## config.mk

```make
export PLATFORM = ihp-sg13g2
export DESIGN_NAME = seg_scan_decoder_flat
export DESIGN_NICKNAME = d
export VERILOG_FILES = /design/src/rtl/seg_scan_decoder_if.sv /design/src/rtl/seg_scan_decoder.sv /design/src/flat_wrapper.sv
export SDC_FILE = /design/constraint.sdc
export NUM_CORES = 1
export LEC_CHECK = 0
export ABC_AREA = 1
export BUFFER_PORTS_ARGS = -buffer_cell sg13g2_buf_1
export CAP_MARGIN = 20
export CORE_UTILIZATION = 55
export DETAILED_ROUTE_END_ITERATION = 6
export PLACE_DENSITY = 0.82
export SLEW_MARGIN = 15
export SYNTH_ARGS = -nofsm -noshare
export SYNTH_HDL_FRONTEND = slang
export SYNTH_SLANG_ARGS = --single-unit
```

## constraint.sdc

```tcl
create_clock -name pose -period 4 [get_ports pose]
set_input_delay 0.4 -clock pose [delete_from_list [all_inputs] [get_ports pose]]
set_output_delay 0.4 -clock pose [all_outputs]
set_load 0.01 [all_outputs]
```

## src/rtl/seg_scan_decoder_if.sv

```systemverilog
// Scan-sample bus between a display scanner (master) and the decoder (slave).
//
// Transfer semantics: scan_en is a strobe with no back-pressure. Every cycle
// with scan_en=1 the slave samples scan_in on the rising clock edge and
// consumes it. There is no ready signal because the decoder always accepts.
// The status outputs are registered in the slave. value_upd and frame_done
// are single-cycle pulses. The err_* flags stay set until reset.
interface seg_scan_decoder_if;
    logic        scan_en;
    logic [15:0] scan_in;
    logic [15:0] value;
    logic        value_vld;
    logic        value_upd;
    logic        frame_done;
    logic        err_anode;
    logic        err_seg;
    logic        err_order;

    modport master (
        output scan_en, scan_in,
        input  value, value_vld, value_upd, frame_done,
        input  err_anode, err_seg, err_order
    );

    modport slave (
        input  scan_en, scan_in,
        output value, value_vld, value_upd, frame_done,
        output err_anode, err_seg, err_order
    );
endinterface

```

## src/rtl/seg_scan_decoder.sv

```systemverilog
// Decoder for the scanned 7-segment display word. It decodes each sampled
// {anode, segment} pair back to a hex nibble and assembles four digits into a
// frame. A frame is published once STABLE_FRAMES identical frames arrive in a
// row. STABLE_FRAMES must lie in 1..15.
module seg_scan_decoder #(
    parameter int unsigned STABLE_FRAMES = 2
) (
    input  logic               pose,
    input  logic               rst,
    seg_scan_decoder_if.slave  bus
);

    localparam logic [3:0] SF = 4'(STABLE_FRAMES);

    logic [15:0] shadow_q, shadow_d;
    logic [3:0]  mask_q, mask_d;
    logic [3:0]  stable_q, stable_d;
    logic [15:0] prev_q, prev_d;
    logic [15:0] value_q, value_d;
    logic        vld_q, vld_d;
    logic        upd_q, upd_d;
    logic        fd_q, fd_d;
    logic        ea_q, ea_d;
    logic        es_q, es_d;
    logic        eo_q, eo_d;

    logic [3:0]  anode;
    logic        anode_ok;
    logic        seg_ok;
    logic [3:0]  seg_nib;
    logic [3:0]  mask_mid;

    // The anode field must be exactly one-hot, and the upper nibble must be clear.
    assign anode    = bus.scan_in[11:8];
    assign anode_ok = (bus.scan_in[15:12] == 4'h0) && (anode != 4'h0) &&
                      ((anode & (anode - 4'd1)) == 4'h0);

    // Exact-match segment decode. The pattern for 5 is 8'h67 on this display.
    // Any byte with the dp bit set is rejected.
    always_comb begin
        seg_ok  = 1'b1;
        seg_nib = 4'h0;
        case (bus.scan_in[7:0])
            8'h3F: seg_nib = 4'h0;
            8'h06: seg_nib = 4'h1;
            8'h5B: seg_nib = 4'h2;
            8'h4F: seg_nib = 4'h3;
            8'h66: seg_nib = 4'h4;
            8'h67: seg_nib = 4'h5;
            8'h7D: seg_nib = 4'h6;
            8'h07: seg_nib = 4'h7;
            8'h7F: seg_nib = 4'h8;
            8'h6F: seg_nib = 4'h9;
            8'h77: seg_nib = 4'hA;
            8'h7C: seg_nib = 4'hB;
            8'h39: seg_nib = 4'hC;
            8'h5E: seg_nib = 4'hD;
            8'h7B: seg_nib = 4'hE;
            8'h71: seg_nib = 4'hF;
            default: seg_ok = 1'b0;
        endcase
    end

    // Sample handling, frame assembly, stability counting and publishing.
    always_comb begin
        shadow_d = shadow_q;
        mask_d   = mask_q;
        stable_d = stable_q;
        prev_d   = prev_q;
        value_d  = value_q;
        vld_d    = vld_q;
        upd_d    = 1'b0;
        fd_d     = 1'b0;
        ea_d     = ea_q;
        es_d     = es_q;
        eo_d     = eo_q;
        mask_mid = mask_q;
        if (bus.scan_en) begin
            if (!anode_ok) begin
                ea_d     = 1'b1;
                mask_d   = 4'h0;
                stable_d = 4'h0;
            end else if (!seg_ok) begin
                es_d     = 1'b1;
                mask_d   = 4'h0;
                stable_d = 4'h0;
            end else begin
                for (int i = 0; i < 4; i++) begin
                    if (anode[i]) shadow_d[4*i +: 4] = seg_nib;
                end
                // A repeated digit means the scan skipped digits. Restart the
                // frame from this digit and keep its new nibble.
                if ((mask_q & anode) != 4'h0) begin
                    eo_d     = 1'b1;
                    mask_mid = anode;
                end else begin
                    mask_mid = mask_q | anode;
                end
                if (mask_mid == 4'hF) begin
                    fd_d   = 1'b1;
                    mask_d = 4'h0;
                    if (shadow_d == prev_q) begin
                        stable_d = (stable_q >= SF) ? SF : 4'(stable_q + 4'd1);
                    end else begin
                        stable_d = 4'd1;
                        prev_d   = shadow_d;
                    end
                    if ((stable_d == SF) && (!vld_q || (shadow_d != value_q))) begin
                        value_d = shadow_d;
                        vld_d   = 1'b1;
                        upd_d   = 1'b1;
                    end
                end else begin
                    mask_d = mask_mid;
                end
            end
        end
    end

    // State registers with synchronous reset.
    always_ff @(posedge pose) begin
        if (rst) begin
            shadow_q <= 16'h0;
            mask_q   <= 4'h0;
            stable_q <= 4'h0;
            prev_q   <= 16'h0;
            value_q  <= 16'h0;
            vld_q    <= 1'b0;
            upd_q    <= 1'b0;
            fd_q     <= 1'b0;
            ea_q     <= 1'b0;
            es_q     <= 1'b0;
            eo_q     <= 1'b0;
        end else begin
            shadow_q <= shadow_d;
            mask_q   <= mask_d;
            stable_q <= stable_d;
            prev_q   <= prev_d;
            value_q  <= value_d;
            vld_q    <= vld_d;
            upd_q    <= upd_d;
            fd_q     <= fd_d;
            ea_q     <= ea_d;
            es_q     <= es_d;
            eo_q     <= eo_d;
        end
    end

    assign bus.value      = value_q;
    assign bus.value_vld  = vld_q;
    assign bus.value_upd  = upd_q;
    assign bus.frame_done = fd_q;
    assign bus.err_anode  = ea_q;
    assign bus.err_seg    = es_q;
    assign bus.err_order  = eo_q;

endmodule

```

## src/flat_wrapper.sv

```systemverilog
// flat-port wrapper written by rule: the top's interface ports become plain ports
module seg_scan_decoder_flat 
#(
    parameter int unsigned STABLE_FRAMES = 2
)
  (pose, rst, bus_scan_en, bus_scan_in, bus_value, bus_value_vld, bus_value_upd, bus_frame_done, bus_err_anode, bus_err_seg, bus_err_order);
  seg_scan_decoder_if bus_i ();
  input  logic pose;
  input  logic rst;
  input wire logic [$bits(bus_i.scan_en)-1:0] bus_scan_en;
  input wire logic [$bits(bus_i.scan_in)-1:0] bus_scan_in;
  output wire logic [$bits(bus_i.value)-1:0] bus_value;
  output wire logic [$bits(bus_i.value_vld)-1:0] bus_value_vld;
  output wire logic [$bits(bus_i.value_upd)-1:0] bus_value_upd;
  output wire logic [$bits(bus_i.frame_done)-1:0] bus_frame_done;
  output wire logic [$bits(bus_i.err_anode)-1:0] bus_err_anode;
  output wire logic [$bits(bus_i.err_seg)-1:0] bus_err_seg;
  output wire logic [$bits(bus_i.err_order)-1:0] bus_err_order;
  assign bus_i.scan_en = bus_scan_en;
  assign bus_i.scan_in = bus_scan_in;
  assign bus_value = bus_i.value;
  assign bus_value_vld = bus_i.value_vld;
  assign bus_value_upd = bus_i.value_upd;
  assign bus_frame_done = bus_i.frame_done;
  assign bus_err_anode = bus_i.err_anode;
  assign bus_err_seg = bus_i.err_seg;
  assign bus_err_order = bus_i.err_order;
  seg_scan_decoder #(.STABLE_FRAMES(STABLE_FRAMES)) u_core (.pose(pose), .rst(rst), .bus(bus_i));
endmodule
```

# After elaboration in Yosys (flattened, before gate mapping)
# Index checks and enable logic that the tools add are counted.
[totals] out_inout_bits=22 regBits=62 word_cells=98 inputBits=19
[op_classes] reduce_logical=19 eq_ne=21 order_cmp=1 n_mux=36 addsub=2 bitwise=8
[ops] cell="two-way mux 4 bit" count=32
[ops] cell="== test 8 x 7 -> 1 bit, second input constant" count=12
[ops] cell="case mux 4 bit (15 select lines)" count=1
[ops] cell="== test 16 bit" count=1
[ops] cell="== test 8 x 3 -> 1 bit, second input constant" count=2
[ops] cell="== test 8 x 6 -> 1 bit, second input constant" count=2
[ops] cell="!= test 16 bit" count=1
[ops] cell="OR reduction 16 bit" count=1
[ops] cell="AND reduction 5 bit" count=2
[ops] cell="bitwise AND 4 bit" count=2
[ops] cell="logical NOT 4 bit" count=2
[ops] cell="nonzero test 4 bit" count=2
[ops] cell="AND reduction 3 bit" count=2
[ops] cell="inverter 1 bit" count=5
[ops] cell="OR reduction 5 bit" count=1
[ops] cell="adder 4 x 1 -> 4 bit, second input constant" count=1
[ops] cell="== test 4 x 2 -> 1 bit, second input constant" count=1
[ops] cell="== test 4 bit, second input constant" count=1
[ops] cell="greater-or-equal comparator 4 x 2 -> 1 bit, second input constant" count=1
[ops] cell="bitwise OR 4 bit" count=1
[ops] cell="AND reduction 2 bit" count=2
[ops] cell="AND reduction 4 bit" count=1
[ops] cell="OR reduction 4 bit" count=1
[ops] cell="subtractor 4 x 1 -> 4 bit, second input constant" count=1
[ops] cell="other kinds (5)" count=9

# Longest topological paths before layout
# Gate-level depths: netlist of run 1.
[logic_depth] ltp_word=15 depth_mapped=22 mapped_depth_nobuf=20

# Least setup slack after synthesis of run 1
# Ideal clock, no wire load.
[synth_path] kind="input-to-reg" startpoint="input bus_scan_in[7]" endpoint="register u_core.value_q[14] (netlist: u_core.bus.value[14])" t_required_ns=3.881 path_stages=20 t_arrival_ns=1.727 setup_slack_ns=2.155 setup_time_ns=0.119 cell_sequence="inv_4 nand2_2 nor2_2 inv_4 a21oi_2 nor2_2 buf_8 nand3_1 nand2_2 xnor2_1 nor2_2 nand2_2 nor2_2 nand2_2 nor2b_2 nand3_1 buf_4 buf_16 nand2_1 nor2b_2"
[synth_via] elab_chain_cells=15 elab_cells_between_ends=46 cone_classes="eq/ne: 19; mux: 23; reduce/logical: 4"
[synth_lines] item="start, declared" line_no="flat_wrapper.sv:11" text="input wire logic [$bits(bus_i.scan_in)-1:0] bus_scan_in;"
[synth_lines] item="== test 8 x 7 -> 1 bit (tied with other cells)" line_no="seg_scan_decoder.sv:43" text="case (bus.scan_in[7:0])"
[synth_lines] item="case mux 4 bit (15 select lines)" line_no="seg_scan_decoder.sv:43"
[synth_lines] item="two-way mux 4 bit" line_no="seg_scan_decoder.sv:89" text="if (anode[i]) shadow_d[4*i +: 4] = seg_nib;"
[synth_lines] item="two-way mux 4 bit" line_no="seg_scan_decoder.sv:83" text="end else if (!seg_ok) begin"
[synth_lines] item="two-way mux 4 bit" line_no="seg_scan_decoder.sv:79" text="if (!anode_ok) begin"
[synth_lines] item="two-way mux 4 bit" line_no="seg_scan_decoder.sv:78" text="if (bus.scan_en) begin"
[synth_lines] item="== test 16 bit" line_no="seg_scan_decoder.sv:102" text="if (shadow_d == prev_q) begin"
[synth_lines] item="two-way mux 4 bit" line_no="seg_scan_decoder.sv:102"
[synth_lines] item="two-way mux 4 bit" line_no="seg_scan_decoder.sv:99" text="if (mask_mid == 4'hF) begin"
[synth_lines] item="two-way mux 4 bit" line_no="seg_scan_decoder.sv:83"
[synth_lines] item="two-way mux 4 bit" line_no="seg_scan_decoder.sv:79"
[synth_lines] item="two-way mux 4 bit" line_no="seg_scan_decoder.sv:78"
[synth_lines] item="== test 4 x 2 -> 1 bit" line_no="seg_scan_decoder.sv:108" text="if ((stable_d == SF) && (!vld_q || (shadow_d != value_q))) begin"
[synth_lines] item="logical AND 1 bit" line_no="seg_scan_decoder.sv:108"
[synth_lines] item="AND reduction 5 bit (no line)"
[synth_lines] item="end signal, assigned" line_no="seg_scan_decoder.sv:139" text="value_q <= value_d;"
[synth_lines] item="end, declared" line_no="seg_scan_decoder.sv:19" text="logic [15:0] value_q, value_d;"
# Several ways; a longest one is shown, not always the timed one. The select of a mux whose other input is x is not followed.
# A chain may end at the register's enable or synchronous reset.

# Worst setup path after layout of run 1
[layout_path] startpoint="input bus_scan_in[3]" endpoint="register u_core.value_q[4] (netlist: u_core.bus.value[4])"
# Same word-level chain as after synthesis.

==> results of run 1 <==
==> path summary, 6_finish.rpt <==
check | startpoint | to | slack (ns) | cells past startpoint
worst max-delay path | bus_scan_in[3] | u_core.bus.value[4] | 1.64 | 22
worst min register to register | u_core.bus.err_order | u_core.bus.err_order | 0.28 | 2
worst max register to register | u_core.mask_q[0] | u_core.bus.value[2] | 1.84 | 13
worst min-delay path | bus_scan_en | u_core.bus.err_anode | 0.28 | 3
==> cells in the final DEF (no fill, tap or decap), drive strengths merged <==
| cell type | n |
|---|---|
| a21o | 2 |
| a21oi | 40 |
| a221oi | 2 |
| a22oi | 5 |
| and2 | 2 |
| buf | 80 |
| dfrbpq | 60 |
| inv | 86 |
| nand2 | 169 |
| nand2b | 5 |
| nand3 | 56 |
| nand3b | 2 |
| nand4 | 3 |
| nor2 | 62 |
| nor2b | 21 |
| nor3 | 1 |
| nor4 | 1 |
| o21ai | 45 |
| tiehi | 60 |
| xnor2 | 10 |
==> power by group <==
| part | internal (mW) | switching (mW) |
|---|---|---|
| combinational | 0.0277 | 0.0681 |
| clock | 0.304 | 0.174 |
| sequential | 0.812 | 0.000250 |
==> worst reg2reg max path, stage by stage (launching register included) <==
cell      delay [ns]
dfrbpq_1        0.19
nand2_1         0.05
inv_1           0.04
a221oi_1        0.14
o21ai_1         0.20
o21ai_1         0.19
nand4_1         0.25
nor2_2          0.16
nor2b_1         0.23
buf_1           0.20
buf_1           0.20
nand3_1         0.11
nand2_1         0.06
nor2b_2         0.03
==> metrics by stage <==
| step | util [%] | std cells | area, sq um | total power, mW |
|---|---|---|---|---|
| floorplan | - | 651 | 7970 | 0.892 |
| detailed placement | 61.1 | 691 | 8090 | 0.914 |
| global route | 64.3 | 712 | 8500 | 1.43 |
| global placement | 61.1 | 691 | 8090 | 0.911 |
| CTS | 64.3 | 712 | 8500 | 1.39 |
| finish | 64.3 | 712 | 8500 | 1.39 |
==> cell type report <==
cell class / count / area share [%]
tie cells: 60 / 5.12
inverters: 82 / 5.61
clock inverters: 4 / 0.256
flip-flops and latches: 60 / 34.6
multi-input cells: 426 / 44.4
clock buffers: 17 / 4.61
repair buffers: 63 / 5.38
==> logic make-up (layout without fill, tap and decap cells) <==
kind of cell | count (synthesis) | after routing | synth area share [%]
compound gates | 94 | 94 | 11.8
xor+xnor | 10 | 10 | 1.92
buf+inv | 105 | 166 | 10.8
flops | 60 | 60 | 39.0
other cells | 1 | 60 | 0.0962
simple gates | 322 | 322 | 36.4
==> state kept, by name, indices dropped and copies added, names as in the netlist <==
| name | flops |
|---|---|
| u_core.bus.value | 16 |
| u_core.prev_q | 16 |
| u_core.shadow_q | 16 |
| u_core.mask_q | 4 |
| u_core.stable_q | 2 |
| u_core.bus.err_anode | 1 |
| u_core.bus.err_order | 1 |
| u_core.bus.err_seg | 1 |
| u_core.bus.frame_done | 1 |
| u_core.bus.value_upd | 1 |
| u_core.bus.value_vld | 1 |
==> layer usage <==
| metal | vias up | routed length [um] | global-route usage (%) | share of wire [%] |
|---|---|---|---|---|
| Metal1 | 2091 | - | - | - |
| Metal2 | 1803 | 7720 | 24.1 | 52 |
| Metal3 | 172 | 6190 | 13.3 | 42 |
| Metal4 | 6 | 918 | 0.393 | 6.2 |
| Metal5 | - | 51 | 0 | 0.34 |
==> metrics, run 1 <==
status=finished with violations; violated checks=max-fanout violations; nature of the critical path endpoint=register; worst-case clock buffer depth=2; CP arrival=2.57 ns; Synth cell types=30; DRC=0; Placeable Area=13,200 sq um; pins over their fanout limit=1; fmax=423 MHz; initial antenna violation count=0; Max-cap violations=0; Syn Area/Cell=12.7 sq um; setup ws final=1.64 ns; RSZ-0062 raised after global routing=false; port buffer count=40; Total GRT Usage=9.12%; DP Wirelength=12.1 mm; number of gates resized after CTS=0; Die Area=23,100 sq um; routed vias=4,072; Post-synth top cells=134 x nand2_1, 71 x inv_1, 60 x dfrbpq_1; width of the chip=152 um; Syn. warnings=1; total length of routed wires=14.9 mm; most frequent cell after synthesis=nand2_1; wire per inst=20.9 um; hold crit path type=input pin to register; Final Hold Fails=0; sequential cell area fraction in the yosys report=39.0%; later-pin clock latency in the skew report=0.33 ns; Tapcells=0; required time worst endpoint=4.21 ns; post-synth top area share=39.0%; Starting Density=57.0%; Final ANT Viol Nets=0; Area contributors post-synth=dfrbpq_1 39%, nand2_1 13%, nand3_1 6.7%; startpoint types=input pin; CP max stage delay=0.37 ns; CTS root buf=buf_4; crit path buf inv count=4; TNS Setup=0 ns; Setup CP Type=input pin to register; Final nets=729; Synth area leader=dfrbpq_1; Setup Buffers After CTS=0; P_leak=331 nW; final setup skew=0.00396 ns; CP Max Fanout=8; DR iter-0 viols=268; maximum vdd drop=3260 uV; share of layout cells above drive strength 1=12.9%; flops & latches, synth=60; Final Max Tran Viols=0; Area growth syn-to-layout=12.7%; synthesized area=7540 sq um; delay-heaviest family, CP=simple AND/OR/NAND/NOR gates; hold_buf cts=0; pwr dens=163 nW/um^2; Die H=152 um; Worst-Margin Slew=0.433 ns; Slew headroom=82.7%; htree depth=4; io pins=41; register area=2940 sq um; Multi-input gate area=3780 sq um; hold_ws=0.278 ns; vias in the first global route=3,972; drt pass-1 iters=5; number of diodes=0; Final min period=2.36 ns; pre-CTS WS=1.33 ns; final setup violation count=0; GPL Wtd Cong=0.494; cell count after synthesis=592; fillcell total=720; Vias/cell=5.72; register clock-pin slew on the reported worst setup and hold paths=0.03 ns; slowest CP cell=nand3_1; num rows=30; first-pass GRT wire length=24.4 mm; total grt overflow=0; CP cell instances=buf_1, inv_2, nand2_1, nor2_1, nand2_2, nand2_1, nor2_2, buf_1, nand2_1, nand2_2, nand2_2, nand2_1, nand2_1, nor2_1, nand2_2, nor2_2, nand2_2, nor2b_2, nand3_1, buf_1, nand2b_1, nor2b_1; main flop type after synthesis=dfrbpq_1; largest net degree at the start of global routing=17; CTS tree=built; Final period util=59.0%; clock sink count=60; CTS Buf Count=17
Note: power is estimated with default switching activity, not from simulation.
==> run 2, diff against run 1 <==
Settings changed: ABC_AREA 1 to 0, PLACE_DENSITY 0.82 to 0.84.
Clock period 4 ns to 1.95 ns, I/O delays scaled along.
==> run 2 against run 1 <==
Effect of this change: the flow finishes with violations (max-fanout violations, negative setup slack); sequential power rose by 110%; utilization grew 6.2 points; register-to-register slack got worse by 1.9 ns; first-iteration DRC count is 120% higher; final cell count rose by 27%; wire length rose by 60%; area after synthesis grew 19%; worst setup slack worse by 1.7 ns; largest power group unchanged.
==> metrics, run 2 <==
Tapcells=0 (unchanged); CTS tree=built; required time worst endpoint=2.17 ns (-2.04 ns); Vias/cell=6.53 (+14%); Reg-to-Reg Start=u_core.prev_q[6]; routed wl Metal3=9.72 mm (+57%); wire length on Metal4=2.74 mm (+200%); share of layout cells above drive strength 1=11.9% (-0.99 points); largest family of logic cells by synthesized area=simple AND/OR/NAND/NOR gates; Final nets=922 (+26%); Syn. warnings=1 (unchanged); violated checks=max-fanout violations, negative setup slack; Starting Density=56.7% (-0.31 points); Metal2 global-route usage=31.0% (+6.9 points); DR iter-0 viols=577 (+120%); synthesized area=9000 sq um (+19%); cell count after synthesis=648 (+9.5%); Reg2Reg Setup Slack=-0.03 ns (-1.87 ns); fillcell total=756 (+5.0%); final setup violation count=6 (+6); Final ANT Viol Nets=0 (unchanged); gr busiest metal=Metal2; CP Max Fanout=8 (unchanged); Setup crit start=u_core.prev_q[6]; largest net degree at the start of global routing=17 (unchanged); Metal4 GRT Util=1.33% (+0.94 points); most frequent cells in the layout=188 x buf_1, 60 x tiehi, 58 x a21oi_1; pins over their fanout limit=1 (unchanged); later-pin clock latency in the skew report=0.34 ns (about the same); hold_buf cts=0 (unchanged); Placeable Area=15,900 sq um (+20%); Worst-Margin Slew=0.435 ns (+0.00274 ns); CP cell instances=buf_1, nor2b_1, nor4_2, nor2_1, or3_2, nor4_2, nand4_1, buf_2, nor3_2, buf_8, buf_16, buf_1, and3_1, nand2b_1; DRC=0 (unchanged); Total GRT Usage=12.1% (+3.0 points); Syn Area/Cell=13.9 sq um (+9.0%); GPL Wtd Cong=0.578 (+17%); number of diodes=0 (unchanged); CP max stage delay=0.20 ns (-0.17 ns); post-synthesis xor/xnor area fraction=2.90% (+0.98 points); Final Hold Fails=0 (unchanged); width of the chip=163 um (+7.1%); RSZ-0062 raised after global routing=true; vias in the first global route=5,516 (+39%); total grt overflow=0 (unchanged); total length of routed wires=23.9 mm (+60%); Placed Cells incl. Taps=868 (+26%); P_leak=362 nW (+9.4%); most frequent cell after synthesis=dfrbpq_1; post-synth top area share=32.7% (-6.3 points); Post-synth top cells=60 x dfrbpq_1, 59 x a21oi_1, 57 x nor2_1; Final min period=1.98 ns; nature of the critical path endpoint=register; first-pass GRT wire length=36.6 mm (+50%); sequential cell area fraction in the yosys report=32.7% (-6.3 points); htree depth=4 (unchanged); setup ws final=-0.0315 ns (-1.67 ns); TNS Setup=-0.0796 ns (-0.0796 ns); routed vias=5,914 (+45%); CTS root buf=buf_4; Slew headroom=82.6% (-0.11 points); maximum vdd drop=3020 uV (-7.2%); status=finished with violations; Max-cap violations=0 (unchanged); Final period util=102%; Synth cell types=40 (+33%); Final Max Tran Viols=0 (unchanged); Metal3 Usage GRT=17.9% (+4.5 points); Area growth syn-to-layout=24.3%; Area contributors post-synth=dfrbpq_1 33%, a21oi_1 6.0%, o21ai_1 4.8%; io pins=41 (unchanged); num rows=33 (+10%); Pwr Total=2.92 mW (+110%); port buffer count=40 (unchanged); Compound-Gate Fraction of Synth Area=17.3% (+5.4 points); flops & latches, synth=60 (unchanged); Die Area=26,500 sq um (+15%); CTS Buf Count=17 (unchanged); most common cell after layout, fill and taps aside=buf_1; wire per inst=26.4 um (+26%); initial antenna violation count=0 (unchanged); slowest CP cell=dfrbpq_2; pwr dens=261 nW/um^2 (+60%); wire length on Metal2=11.2 mm (+45%); final setup skew=0.0112 ns (+0.00721 ns); Synth area leader=dfrbpq_1; Die H=163 um (+7.1%); crit path buf inv count=5 (+1); fmax=505 MHz; CP arrival=2.20 ns (-0.37 ns); delay-heaviest family, CP=simple AND/OR/NAND/NOR gates; clock sink count=60 (unchanged); hold crit path type=input pin to register; main flop type after synthesis=dfrbpq_1; worst-case clock buffer depth=2 (unchanged); Non-Filler Instances=905 (+27%); register clock-pin slew on the reported worst setup and hold paths=0.03 ns (about the same); simple-gate portion of the synthesized area=31.9% (-4.5 points); hold path startpoint=bus_scan_en; DP Wirelength=18.7 mm (+55%); drt pass-1 iters=5 (unchanged); mux share of post-synthesis cell area=4.60% (+4.6 points); Setup CP Type=register to register; startpoint types=register
-- run 2: per-layer routing --
layer	share of wire, %	vias up
Metal1	-	2792
Metal2	47	2611
Metal3	41	475
Metal4	11	36
Metal5	0.87	-
-- run 2: timing repair --
item | in CTS | in global routing
setup buffers | 6 | 11
gates cloned | 0 | 0
pin swaps | 5 | 29
resized for setup | 6 | 19
endpoints found under the setup margin | 21 | 36
-- run 2: area by class of cell --
class                   count  area (sq um)  share of cell area [%]
multi-input cells         498          5180                    46.3
flip-flops and latches     60          2940                    26.3
repair buffers            232          2020                    18.0
tie cells                  60           435                    3.89
clock buffers              17           392                    3.50
inverters                  34           192                    1.72
clock inverters             4          21.8                   0.195
-- run 2: path summary, 6_finish.rpt --
path / to / depth (start not counted)
setup / recovery: u_core.bus.value_vld / 14
hold / removal: u_core.bus.err_anode / 3
setup reg to reg: u_core.bus.value_vld / 14
hold reg to reg: u_core.bus.err_anode / 2
-- run 2: metrics by stage --
| stage | worst slack [ns] | hold WS, ns | area (sq um) | utilization (%) |
|---|---|---|---|---|
| final | -0.0315 | 0.110 | 11200 | 70.5 |
| after global routing | -0.0944 | 0.0857 | 11200 | 70.5 |
| after CTS | 0.00119 | 0.0985 | 11000 | 69.1 |
| after detailed placement | -0.325 | 0.275 | 10500 | 66.0 |
| after global placement | -0.228 | 0.270 | 10500 | 66.0 |
| after floorplan | -0.0156 | 0.273 | 9430 | - |
-- run 2: cell families after synthesis --
| family | Yosys count |
|---|---|
| and+or+nand+nor | 302 |
| xor gates and xnor gates | 18 |
| other | 1 |
| DFF | 60 |
| muxes | 22 |
| buffers and inverters | 89 |
| AOI/OAI and AO/OA | 156 |
-- run 2: worst register-to-register path, delay by kind of cell (launching register included) --
family                 cells  stage delay (ns)
buffers and inverters      5             0.48
DFF                        1             0.20
and+or+nand+nor            9             1.17
-- run 2: report_power, final --
part	internal, mW	switching, mW
combinational	0.0909	0.164
clock	0.624	0.374
sequential	1.67	0.000613
